File: src/rtl/reg_file_rename_if.sv
// Decoder/ROB-facing bundle of the rename register file.
//   master : drives rename, source indices and commit/roll back (decoder + ROB side)
//   slave  : the register file; returns source operand state
interface reg_file_rename_if #(
  parameter int unsigned REG_IDX_WIDTH = 5,
  parameter int unsigned DATA_WIDTH    = 32,
  parameter int unsigned ROB_ID_WIDTH  = 4
);
  // decoder rename / read
  logic                     ID_rename_valid;
  logic [REG_IDX_WIDTH-1:0] ID_rd;
  logic [ROB_ID_WIDTH-1:0]  ID_ROB_id;
  logic [REG_IDX_WIDTH-1:0] ID_rs1;
  logic [REG_IDX_WIDTH-1:0] ID_rs2;
  logic                     ID_rs1_busy;
  logic [ROB_ID_WIDTH-1:0]  ID_rs1_ROB_id;
  logic [DATA_WIDTH-1:0]    ID_rs1_value;
  logic                     ID_rs2_busy;
  logic [ROB_ID_WIDTH-1:0]  ID_rs2_ROB_id;
  logic [DATA_WIDTH-1:0]    ID_rs2_value;
  // ROB commit / flush
  logic                     ROB_commit_valid;
  logic [REG_IDX_WIDTH-1:0] ROB_commit_rd;
  logic [ROB_ID_WIDTH-1:0]  ROB_commit_ROB_id;
  logic [DATA_WIDTH-1:0]    ROB_commit_value;
  logic                     ROB_roll_back_flag;

  modport master (
    output ID_rename_valid, ID_rd, ID_ROB_id, ID_rs1, ID_rs2,
    output ROB_commit_valid, ROB_commit_rd, ROB_commit_ROB_id, ROB_commit_value,
    output ROB_roll_back_flag,
    input  ID_rs1_busy, ID_rs1_ROB_id, ID_rs1_value,
    input  ID_rs2_busy, ID_rs2_ROB_id, ID_rs2_value
  );

  modport slave (
    input  ID_rename_valid, ID_rd, ID_ROB_id, ID_rs1, ID_rs2,
    input  ROB_commit_valid, ROB_commit_rd, ROB_commit_ROB_id, ROB_commit_value,
    input  ROB_roll_back_flag,
    output ID_rs1_busy, ID_rs1_ROB_id, ID_rs1_value,
    output ID_rs2_busy, ID_rs2_ROB_id, ID_rs2_value
  );
endinterface

File: src/rtl/reg_file_rename.sv
// Architectural register file with per-register rename tags.
// Ports:
//   clk  - clock, all updates on rising edge
//   rst  - synchronous active-low reset
//   rdy  - global ready; state holds while low
//   bus  - slave side of reg_file_rename_if (decoder rename/read, ROB commit/roll back)
// Reads are combinational, with a same-cycle bypass from a matching commit.
module reg_file_rename #(
  parameter int unsigned REG_NUM      = 32,
  parameter int unsigned DATA_WIDTH   = 32,
  parameter int unsigned ROB_ID_WIDTH = 4
) (
  input  logic                  clk,
  input  logic                  rst,
  input  logic                  rdy,
  reg_file_rename_if.slave      bus
);

  logic [DATA_WIDTH-1:0]   value_q [REG_NUM];
  logic                    busy_q  [REG_NUM];
  logic [ROB_ID_WIDTH-1:0] tag_q   [REG_NUM];

  logic do_commit;
  logic do_rename;

  assign do_commit = bus.ROB_commit_valid && (bus.ROB_commit_rd != '0);
  assign do_rename = bus.ID_rename_valid && (bus.ID_rd != '0) && !bus.ROB_roll_back_flag;

  always_ff @(posedge clk) begin
    if (!rst) begin
      for (int unsigned i = 0; i < REG_NUM; i++) begin
        value_q[i] <= '0;
        busy_q[i]  <= 1'b0;
        tag_q[i]   <= '0;
      end
    end else if (rdy) begin
      if (do_commit) begin
        value_q[bus.ROB_commit_rd] <= bus.ROB_commit_value;
        if (tag_q[bus.ROB_commit_rd] == bus.ROB_commit_ROB_id)
          busy_q[bus.ROB_commit_rd] <= 1'b0;
      end
      if (bus.ROB_roll_back_flag) begin
        for (int unsigned i = 0; i < REG_NUM; i++)
          busy_q[i] <= 1'b0;
      end
      // Issued last so a same-cycle rename of the committing rd keeps it busy.
      if (do_rename) begin
        busy_q[bus.ID_rd] <= 1'b1;
        tag_q[bus.ID_rd]  <= bus.ID_ROB_id;
      end
    end
  end

  always_comb begin
    bus.ID_rs1_busy   = 1'b0;
    bus.ID_rs1_ROB_id = '0;
    bus.ID_rs1_value  = '0;
    if (bus.ID_rs1 != '0) begin
      bus.ID_rs1_busy   = busy_q[bus.ID_rs1];
      bus.ID_rs1_ROB_id = tag_q[bus.ID_rs1];
      bus.ID_rs1_value  = value_q[bus.ID_rs1];
      if (bus.ROB_commit_valid && bus.ROB_commit_rd == bus.ID_rs1 && busy_q[bus.ID_rs1]
          && tag_q[bus.ID_rs1] == bus.ROB_commit_ROB_id) begin
        bus.ID_rs1_busy  = 1'b0;
        bus.ID_rs1_value = bus.ROB_commit_value;
      end
    end
  end

  always_comb begin
    bus.ID_rs2_busy   = 1'b0;
    bus.ID_rs2_ROB_id = '0;
    bus.ID_rs2_value  = '0;
    if (bus.ID_rs2 != '0) begin
      bus.ID_rs2_busy   = busy_q[bus.ID_rs2];
      bus.ID_rs2_ROB_id = tag_q[bus.ID_rs2];
      bus.ID_rs2_value  = value_q[bus.ID_rs2];
      if (bus.ROB_commit_valid && bus.ROB_commit_rd == bus.ID_rs2 && busy_q[bus.ID_rs2]
          && tag_q[bus.ID_rs2] == bus.ROB_commit_ROB_id) begin
        bus.ID_rs2_busy  = 1'b0;
        bus.ID_rs2_value = bus.ROB_commit_value;
      end
    end
  end

endmodule

File: src/flat_wrapper.sv
// flat-port wrapper written by rule: the top's interface ports become plain ports
module reg_file_rename_flat 
#(
  parameter int unsigned REG_NUM      = 32,
  parameter int unsigned DATA_WIDTH   = 32,
  parameter int unsigned ROB_ID_WIDTH = 4
)
  (clk, rst, rdy, bus_ID_rename_valid, bus_ID_rd, bus_ID_ROB_id, bus_ID_rs1, bus_ID_rs2, bus_ROB_commit_valid, bus_ROB_commit_rd, bus_ROB_commit_ROB_id, bus_ROB_commit_value, bus_ROB_roll_back_flag, bus_ID_rs1_busy, bus_ID_rs1_ROB_id, bus_ID_rs1_value, bus_ID_rs2_busy, bus_ID_rs2_ROB_id, bus_ID_rs2_value);
  reg_file_rename_if #(.REG_IDX_WIDTH(5), .DATA_WIDTH(DATA_WIDTH), .ROB_ID_WIDTH(ROB_ID_WIDTH)) bus_i ();
  input  logic clk;
  input  logic rst;
  input  logic rdy;
  input wire logic [$bits(bus_i.ID_rename_valid)-1:0] bus_ID_rename_valid;
  input wire logic [$bits(bus_i.ID_rd)-1:0] bus_ID_rd;
  input wire logic [$bits(bus_i.ID_ROB_id)-1:0] bus_ID_ROB_id;
  input wire logic [$bits(bus_i.ID_rs1)-1:0] bus_ID_rs1;
  input wire logic [$bits(bus_i.ID_rs2)-1:0] bus_ID_rs2;
  input wire logic [$bits(bus_i.ROB_commit_valid)-1:0] bus_ROB_commit_valid;
  input wire logic [$bits(bus_i.ROB_commit_rd)-1:0] bus_ROB_commit_rd;
  input wire logic [$bits(bus_i.ROB_commit_ROB_id)-1:0] bus_ROB_commit_ROB_id;
  input wire logic [$bits(bus_i.ROB_commit_value)-1:0] bus_ROB_commit_value;
  input wire logic [$bits(bus_i.ROB_roll_back_flag)-1:0] bus_ROB_roll_back_flag;
  output wire logic [$bits(bus_i.ID_rs1_busy)-1:0] bus_ID_rs1_busy;
  output wire logic [$bits(bus_i.ID_rs1_ROB_id)-1:0] bus_ID_rs1_ROB_id;
  output wire logic [$bits(bus_i.ID_rs1_value)-1:0] bus_ID_rs1_value;
  output wire logic [$bits(bus_i.ID_rs2_busy)-1:0] bus_ID_rs2_busy;
  output wire logic [$bits(bus_i.ID_rs2_ROB_id)-1:0] bus_ID_rs2_ROB_id;
  output wire logic [$bits(bus_i.ID_rs2_value)-1:0] bus_ID_rs2_value;
  assign bus_i.ID_rename_valid = bus_ID_rename_valid;
  assign bus_i.ID_rd = bus_ID_rd;
  assign bus_i.ID_ROB_id = bus_ID_ROB_id;
  assign bus_i.ID_rs1 = bus_ID_rs1;
  assign bus_i.ID_rs2 = bus_ID_rs2;
  assign bus_i.ROB_commit_valid = bus_ROB_commit_valid;
  assign bus_i.ROB_commit_rd = bus_ROB_commit_rd;
  assign bus_i.ROB_commit_ROB_id = bus_ROB_commit_ROB_id;
  assign bus_i.ROB_commit_value = bus_ROB_commit_value;
  assign bus_i.ROB_roll_back_flag = bus_ROB_roll_back_flag;
  assign bus_ID_rs1_busy = bus_i.ID_rs1_busy;
  assign bus_ID_rs1_ROB_id = bus_i.ID_rs1_ROB_id;
  assign bus_ID_rs1_value = bus_i.ID_rs1_value;
  assign bus_ID_rs2_busy = bus_i.ID_rs2_busy;
  assign bus_ID_rs2_ROB_id = bus_i.ID_rs2_ROB_id;
  assign bus_ID_rs2_value = bus_i.ID_rs2_value;
  reg_file_rename #(.REG_NUM(REG_NUM), .DATA_WIDTH(DATA_WIDTH), .ROB_ID_WIDTH(ROB_ID_WIDTH)) u_core (.clk(clk), .rst(rst), .rdy(rdy), .bus(bus_i));
endmodule
File: config.mk
export PLATFORM = asap7
export DESIGN_NAME = reg_file_rename_flat
export DESIGN_NICKNAME = d
export VERILOG_FILES = /design/src/rtl/reg_file_rename_if.sv /design/src/rtl/reg_file_rename.sv /design/src/flat_wrapper.sv
export SDC_FILE = /design/constraint.sdc
export NUM_CORES = 2
export LEC_CHECK = 0
export BUFFER_PORTS_ARGS = -buffer_cell BUFx4_ASAP7_75t_R
export CAP_MARGIN = 20
export CORE_AREA = 1 1 42.9 43.1
export CORNER = BC
export CTS_BUF_LIST = BUFx4_ASAP7_75t_R BUFx8_ASAP7_75t_R
export CTS_CLUSTER_SIZE = 25
export DETAILED_ROUTE_END_ITERATION = 6
export DIE_AREA = 0 0 43.9 44.1
export GPL_TIMING_DRIVEN = 1
export PLACE_DENSITY = 0.9
export SETUP_SLACK_MARGIN = 20.0
export SLEW_MARGIN = 20
export SYNTH_ARGS = -nofsm -noshare
export SYNTH_HDL_FRONTEND = slang
export SYNTH_SLANG_ARGS = --single-unit
File: constraint.sdc
# times in ps, capacitances in fF
create_clock -name clk -period 457 [get_ports clk]
set_input_delay 68.55 -clock clk [delete_from_list [all_inputs] [get_ports clk]]
set_output_delay 68.55 -clock clk [all_outputs]
set_load 5 [all_outputs]
==> metrics.md <==
| Metric | Value |
|---|---|
| Final hold vios | `0` |
| RSZ-0062 raised after global routing | `yes` |
| Final WS setup | `-22.6 ps` |
| Worst reg2reg path startpoint | `u_core.tag_q[7][2]` |
| Routing usage on M3 | `0.380` |
| Final Skew | `8.90 ps` |
| Vias in the first global route | `79700` |
| Post-DP HPWL | `20.7 mm` |
| CP Capture Type | `output port` |
| Data arrival, critical path | `411 ps` |
| Die X | `43.9 microns` |
| Hold Path Class | `in -> reg` |
| Max_cap viols | `0` |
| Most frequent CP cell | `OA211x2` |
| Core Box Area | `1750 sq um` |
| Syn Area/Cell | `0.110 sq um` |
| GP Congestion | `0.685` |
| Required time of the critical path | `388 ps` |
| Largest net degree at the start of global routing | `163` |
| Status | `finished, violations left` |
| Synthesized cell area | `1050 sq um` |
| Peak supply drop | `~3500 uV` |
| H-tree levels | `4` |
| Lkg Pwr | `796 nW` |
| Critical path's largest stage delay | `47 ps` |
| CTS Hold Bufs | `0` |
| Yosys cell types | `40` |
| Post-synthesis register bit count | `1148` |
| CTS sink cnt | `1148` |
| CP cell instances | `NAND2x1 -> OA211x2 -> OA21x2 -> OR5x1 -> OA211x2 -> XNOR2x1 -> AND5x2 -> BUFx12f -> BUFx4f -> NAND3x1 -> OAI21x1 -> BUFx4` |
| # fillers | `8015` |
| Final Max Tran Viols | `0` |
| Final setup vio count | `65` |
| Area delta synth->final | `2.69%` |
| Global-route wire length before repair | `47.2 mm` |
| Clk Latency, worst-skew pair | `89 ps` |
| DRC viols | `0` |
| Hold EP | `u_core.tag_q[19][3]` |
| Total power draw | `approximately 0.0086 W` |
| Routing usage on M2 | `0.405` |
| Pwr/cell area | `8050 nW/um^2` |
| Critical Path Source Type | `flop` |
| Gr busiest metal | `M2` |
| Via count | `just over 90000` |
| Clock share of power | `0.385` |
| Pre-CTS setup slack | `-17.5 ps` |
| Routed WL | `33.8 mm` |
| Initial Util | `0.597` |
| Post-DRT Antenna Nets | `0` |
| Yosys Warn Count | `1` |
| IO buf count | `139` |
| Fin nets | `9162` |
| Hold Path Depth | `2` |
| Fin crit share | `1.05` |
| Worst-path maximum fanout | `8` |
| Worst Reg2Reg Path Length in Cells | `12` |
| CTS tree | `done` |
| Register area share after synthesis | `0.320` |
| Commonest non-fill, non-tap cell in the layout | `AO21x1` |
| Via/cell ratio | `between 9 and 10` |
| Share of cells above drive strength 1 | `0.231` |
| Reg clk slew, reported paths | `12 ps` |
| Routed wire per std cell | `3.53 microns` |
| Multi-input gate area | `586 sq um` |
| Num CTS Buffers | `approximately 130` |
| Worst Max-Slew Pin Slew | `319 ps` |
| Cells after Synth | `about 9500` |
| Sequential fraction of design power | `0.443` |
| Switching power | `0.00232 W` |
| Cell Int Power | `0.00632 W` |
| Clock Path Buffers | `3` |
| Syn nets | `9551` |
| Min-delay src | `bus_ID_ROB_id[3]` |
| Register-to-register setup slack | `122 ps` |
| DRT Pass-1 Iters | `7` |
| Core Rows | `about 160` |
| FF-to-FF End | `u_core.busy_q[20]` |
| Die H | `between 40 and 50 microns` |
| 1st-iter DRT viols | `3818` |
| Slew margin rel. | `0.00288` |
| Root buffer cell | `BUFx8` |
| Slowest CP cell | `DFFHQNx1` |
| GRT M4 Usage | `0.105` |
| Die ar. | `1940 sq um` |
| Setup CP Type | `reg -> out` |
| Fin crit period | `between 400 and 500 ps` |
| Grt ovf | `0` |
| Diode count | `0` |
| Failing checks | `setup timing` |
| GRT Total Usage | `0.197` |
| Most frequent cells in the layout | `1496 x AO21x1, 1318 x AND3x1, 1159 x INVx1, 1133 x DFFHQNx1, 1116 x NAND2x1` |
| I/O Pins | `140` |
| FF+latch area | `between 300 and 400 sq um` |
| Combinational power share | `0.173` |
| Max Fclk | `between 2000 and 2500 MHz` |
| Sw Ratio | `0.268` |
==> cell families (layout without fill, tap and decap cells) <==
logic type                count (synthesis)  after routing  share of synthesized area
DFF                                    1148           1148                      0.320
AOI/OAI and AO/OA                      2856           2856                      0.278
buffers and inverters                  2153           1855                      0.119
and+or+nand+nor                        3311           3311                      0.280
xor gates and xnor gates                 17             17                    0.00265
==> worst max-delay path, delay by kind of cell, from the launching register on <==
kind | cells | cell delay [ps]
buffers and inverters | 3 | 68
xor gates and xnor gates | 1 | 17
DFF | 1 | 47
AOI/OAI and AO/OA | 4 | 85
and+or+nand+nor | 4 | 84
==> registers in the layout (all words and copies together), names as in the netlist <==
signal / cells
u_core.tag_q: 124
u_core.value_q: 992
u_core.busy_q: 32
==> how the worst max path moves through the flow <==
stage                            to                 from  slack [ps]
2_1_floorplan  bus_ID_rs2_value[25]        bus_ID_rs2[1]          49
6_report       bus_ID_rs2_value[12]  u_core.tag_q[19][0]         -23
3_5_place_dp   bus_ID_rs1_value[11]        bus_ID_rs1[0]         -17
3_3_place_gp    bus_ID_rs1_value[6]        bus_ID_rs1[0]         -15
4_1_cts        bus_ID_rs1_value[29]  u_core.tag_q[15][1]         -18
5_1_grt        bus_ID_rs2_value[12]  u_core.tag_q[19][0]         -23
==> stage by stage <==
step,instances,utilization,setup TNS (ps),area (sq um),hold slack (ps)
floorplan,9485,-,0,1050,36.0
global route,9575,0.613,-1181,1070,16.4
CTS,9549,0.610,-848,1070,10.8
detailed placement,9301,0.587,-517,1030,37.1
finish,9575,0.613,-1047,1070,19.7
global placement,9301,0.587,-434,1030,37.3
==> layout make-up <==
class | instances | area share
multi-input cells | 6184 | 0.546
flip-flops and latches | 1148 | 0.312
repair buffers | 462 | 0.0508
inverters | 1168 | 0.0478
clock buffers | 209 | 0.0314
well taps | 388 | 0.0105
clock inverters | 16 | 0.00133
==> synth_stat cells <==
cell type | n | share of area
NAND2x1 | 1117 | 0.093
XNOR2x1 | 3 | 0.00050
INVx1 | 1164 | 0.049
AND2x4 | 1 | 0.00014
BUFx3 | 60 | 0.0050
OAI22x1 | 3 | 0.00042
BUFx6f | 9 | 0.0013
XNOR2x2 | 14 | 0.0021
AO21x1 | 1497 | 0.13
AND5x2 | 1 | 0.00028
NAND2x2 | 1 | 0.00014
AOI21x1 | 10 | 0.0011
OA22x2 | 7 | 0.00098
OR3x1 | 481 | 0.040
AND4x1 | 9 | 0.00088
AOI22x1 | 6 | 0.00084
OR2x2 | 32 | 0.0027
AO33x2 | 3 | 0.00042
INVx2 | 4 | 0.00022
OAI21x1 | 38 | 0.0042
OA211x2 | 1062 | 0.12
AOI211x1 | 6 | 0.0010
NAND3x1 | 12 | 0.0018
AND2x2 | 126 | 0.011
OA33x2 | 1 | 0.00014
OA31x2 | 2 | 0.00042
AO221x1 | 56 | 0.0078
NOR2x2 | 1 | 0.00014
NOR2x1 | 144 | 0.012
AO32x1 | 11 | 0.0012
DFFHQNx1 | 1148 | 0.32
BUFx4f | 4 | 0.00045
AOI221x1 | 4 | 0.00078
OA21x2 | 149 | 0.015
BUFx2 | 911 | 0.064
AND3x1 | 1318 | 0.11
BUFx12f | 1 | 0.00025
OR5x1 | 11 | 0.0012
AO31x2 | 1 | 0.00022
OR4x1 | 57 | 0.0056
==> timing repair <==
| item | in CTS | in global routing |
|---|---|---|
| pin swaps | 3 | 20 |
| resized for setup | 116 | 57 |
| cloned | 4 | 6 |
| setup endpoints to repair | 66 | 66 |
| setup buffers | 19 | 18 |
==> power by group through the flow <==
| stage | clock network [W] | registers (W) | logic [W] |
|---|---|---|---|
| global route | 0.00339 | 0.00383 | 0.00150 |
| global placement | 0 | 0.00395 | 0.00139 |
| floorplan | 0 | 0.00395 | 0.00114 |
| finish | 0.00332 | 0.00383 | 0.00149 |
| detailed placement | 0 | 0.00395 | 0.00140 |
| CTS | 0.00327 | 0.00383 | 0.00142 |
==> per-layer routing <==
| layer | up-vias | wire length (microns) |
|---|---|---|
| M7 | - | 126 |
| M6 | 24 | 298 |
| M5 | 222 | 2070 |
| M4 | 1966 | 8370 |
| M3 | 12400 | 15200 |
| M2 | 46800 | 7670 |
| M1 | 31700 | - |
No activity file was read; power rests on OpenSTA's default activity.
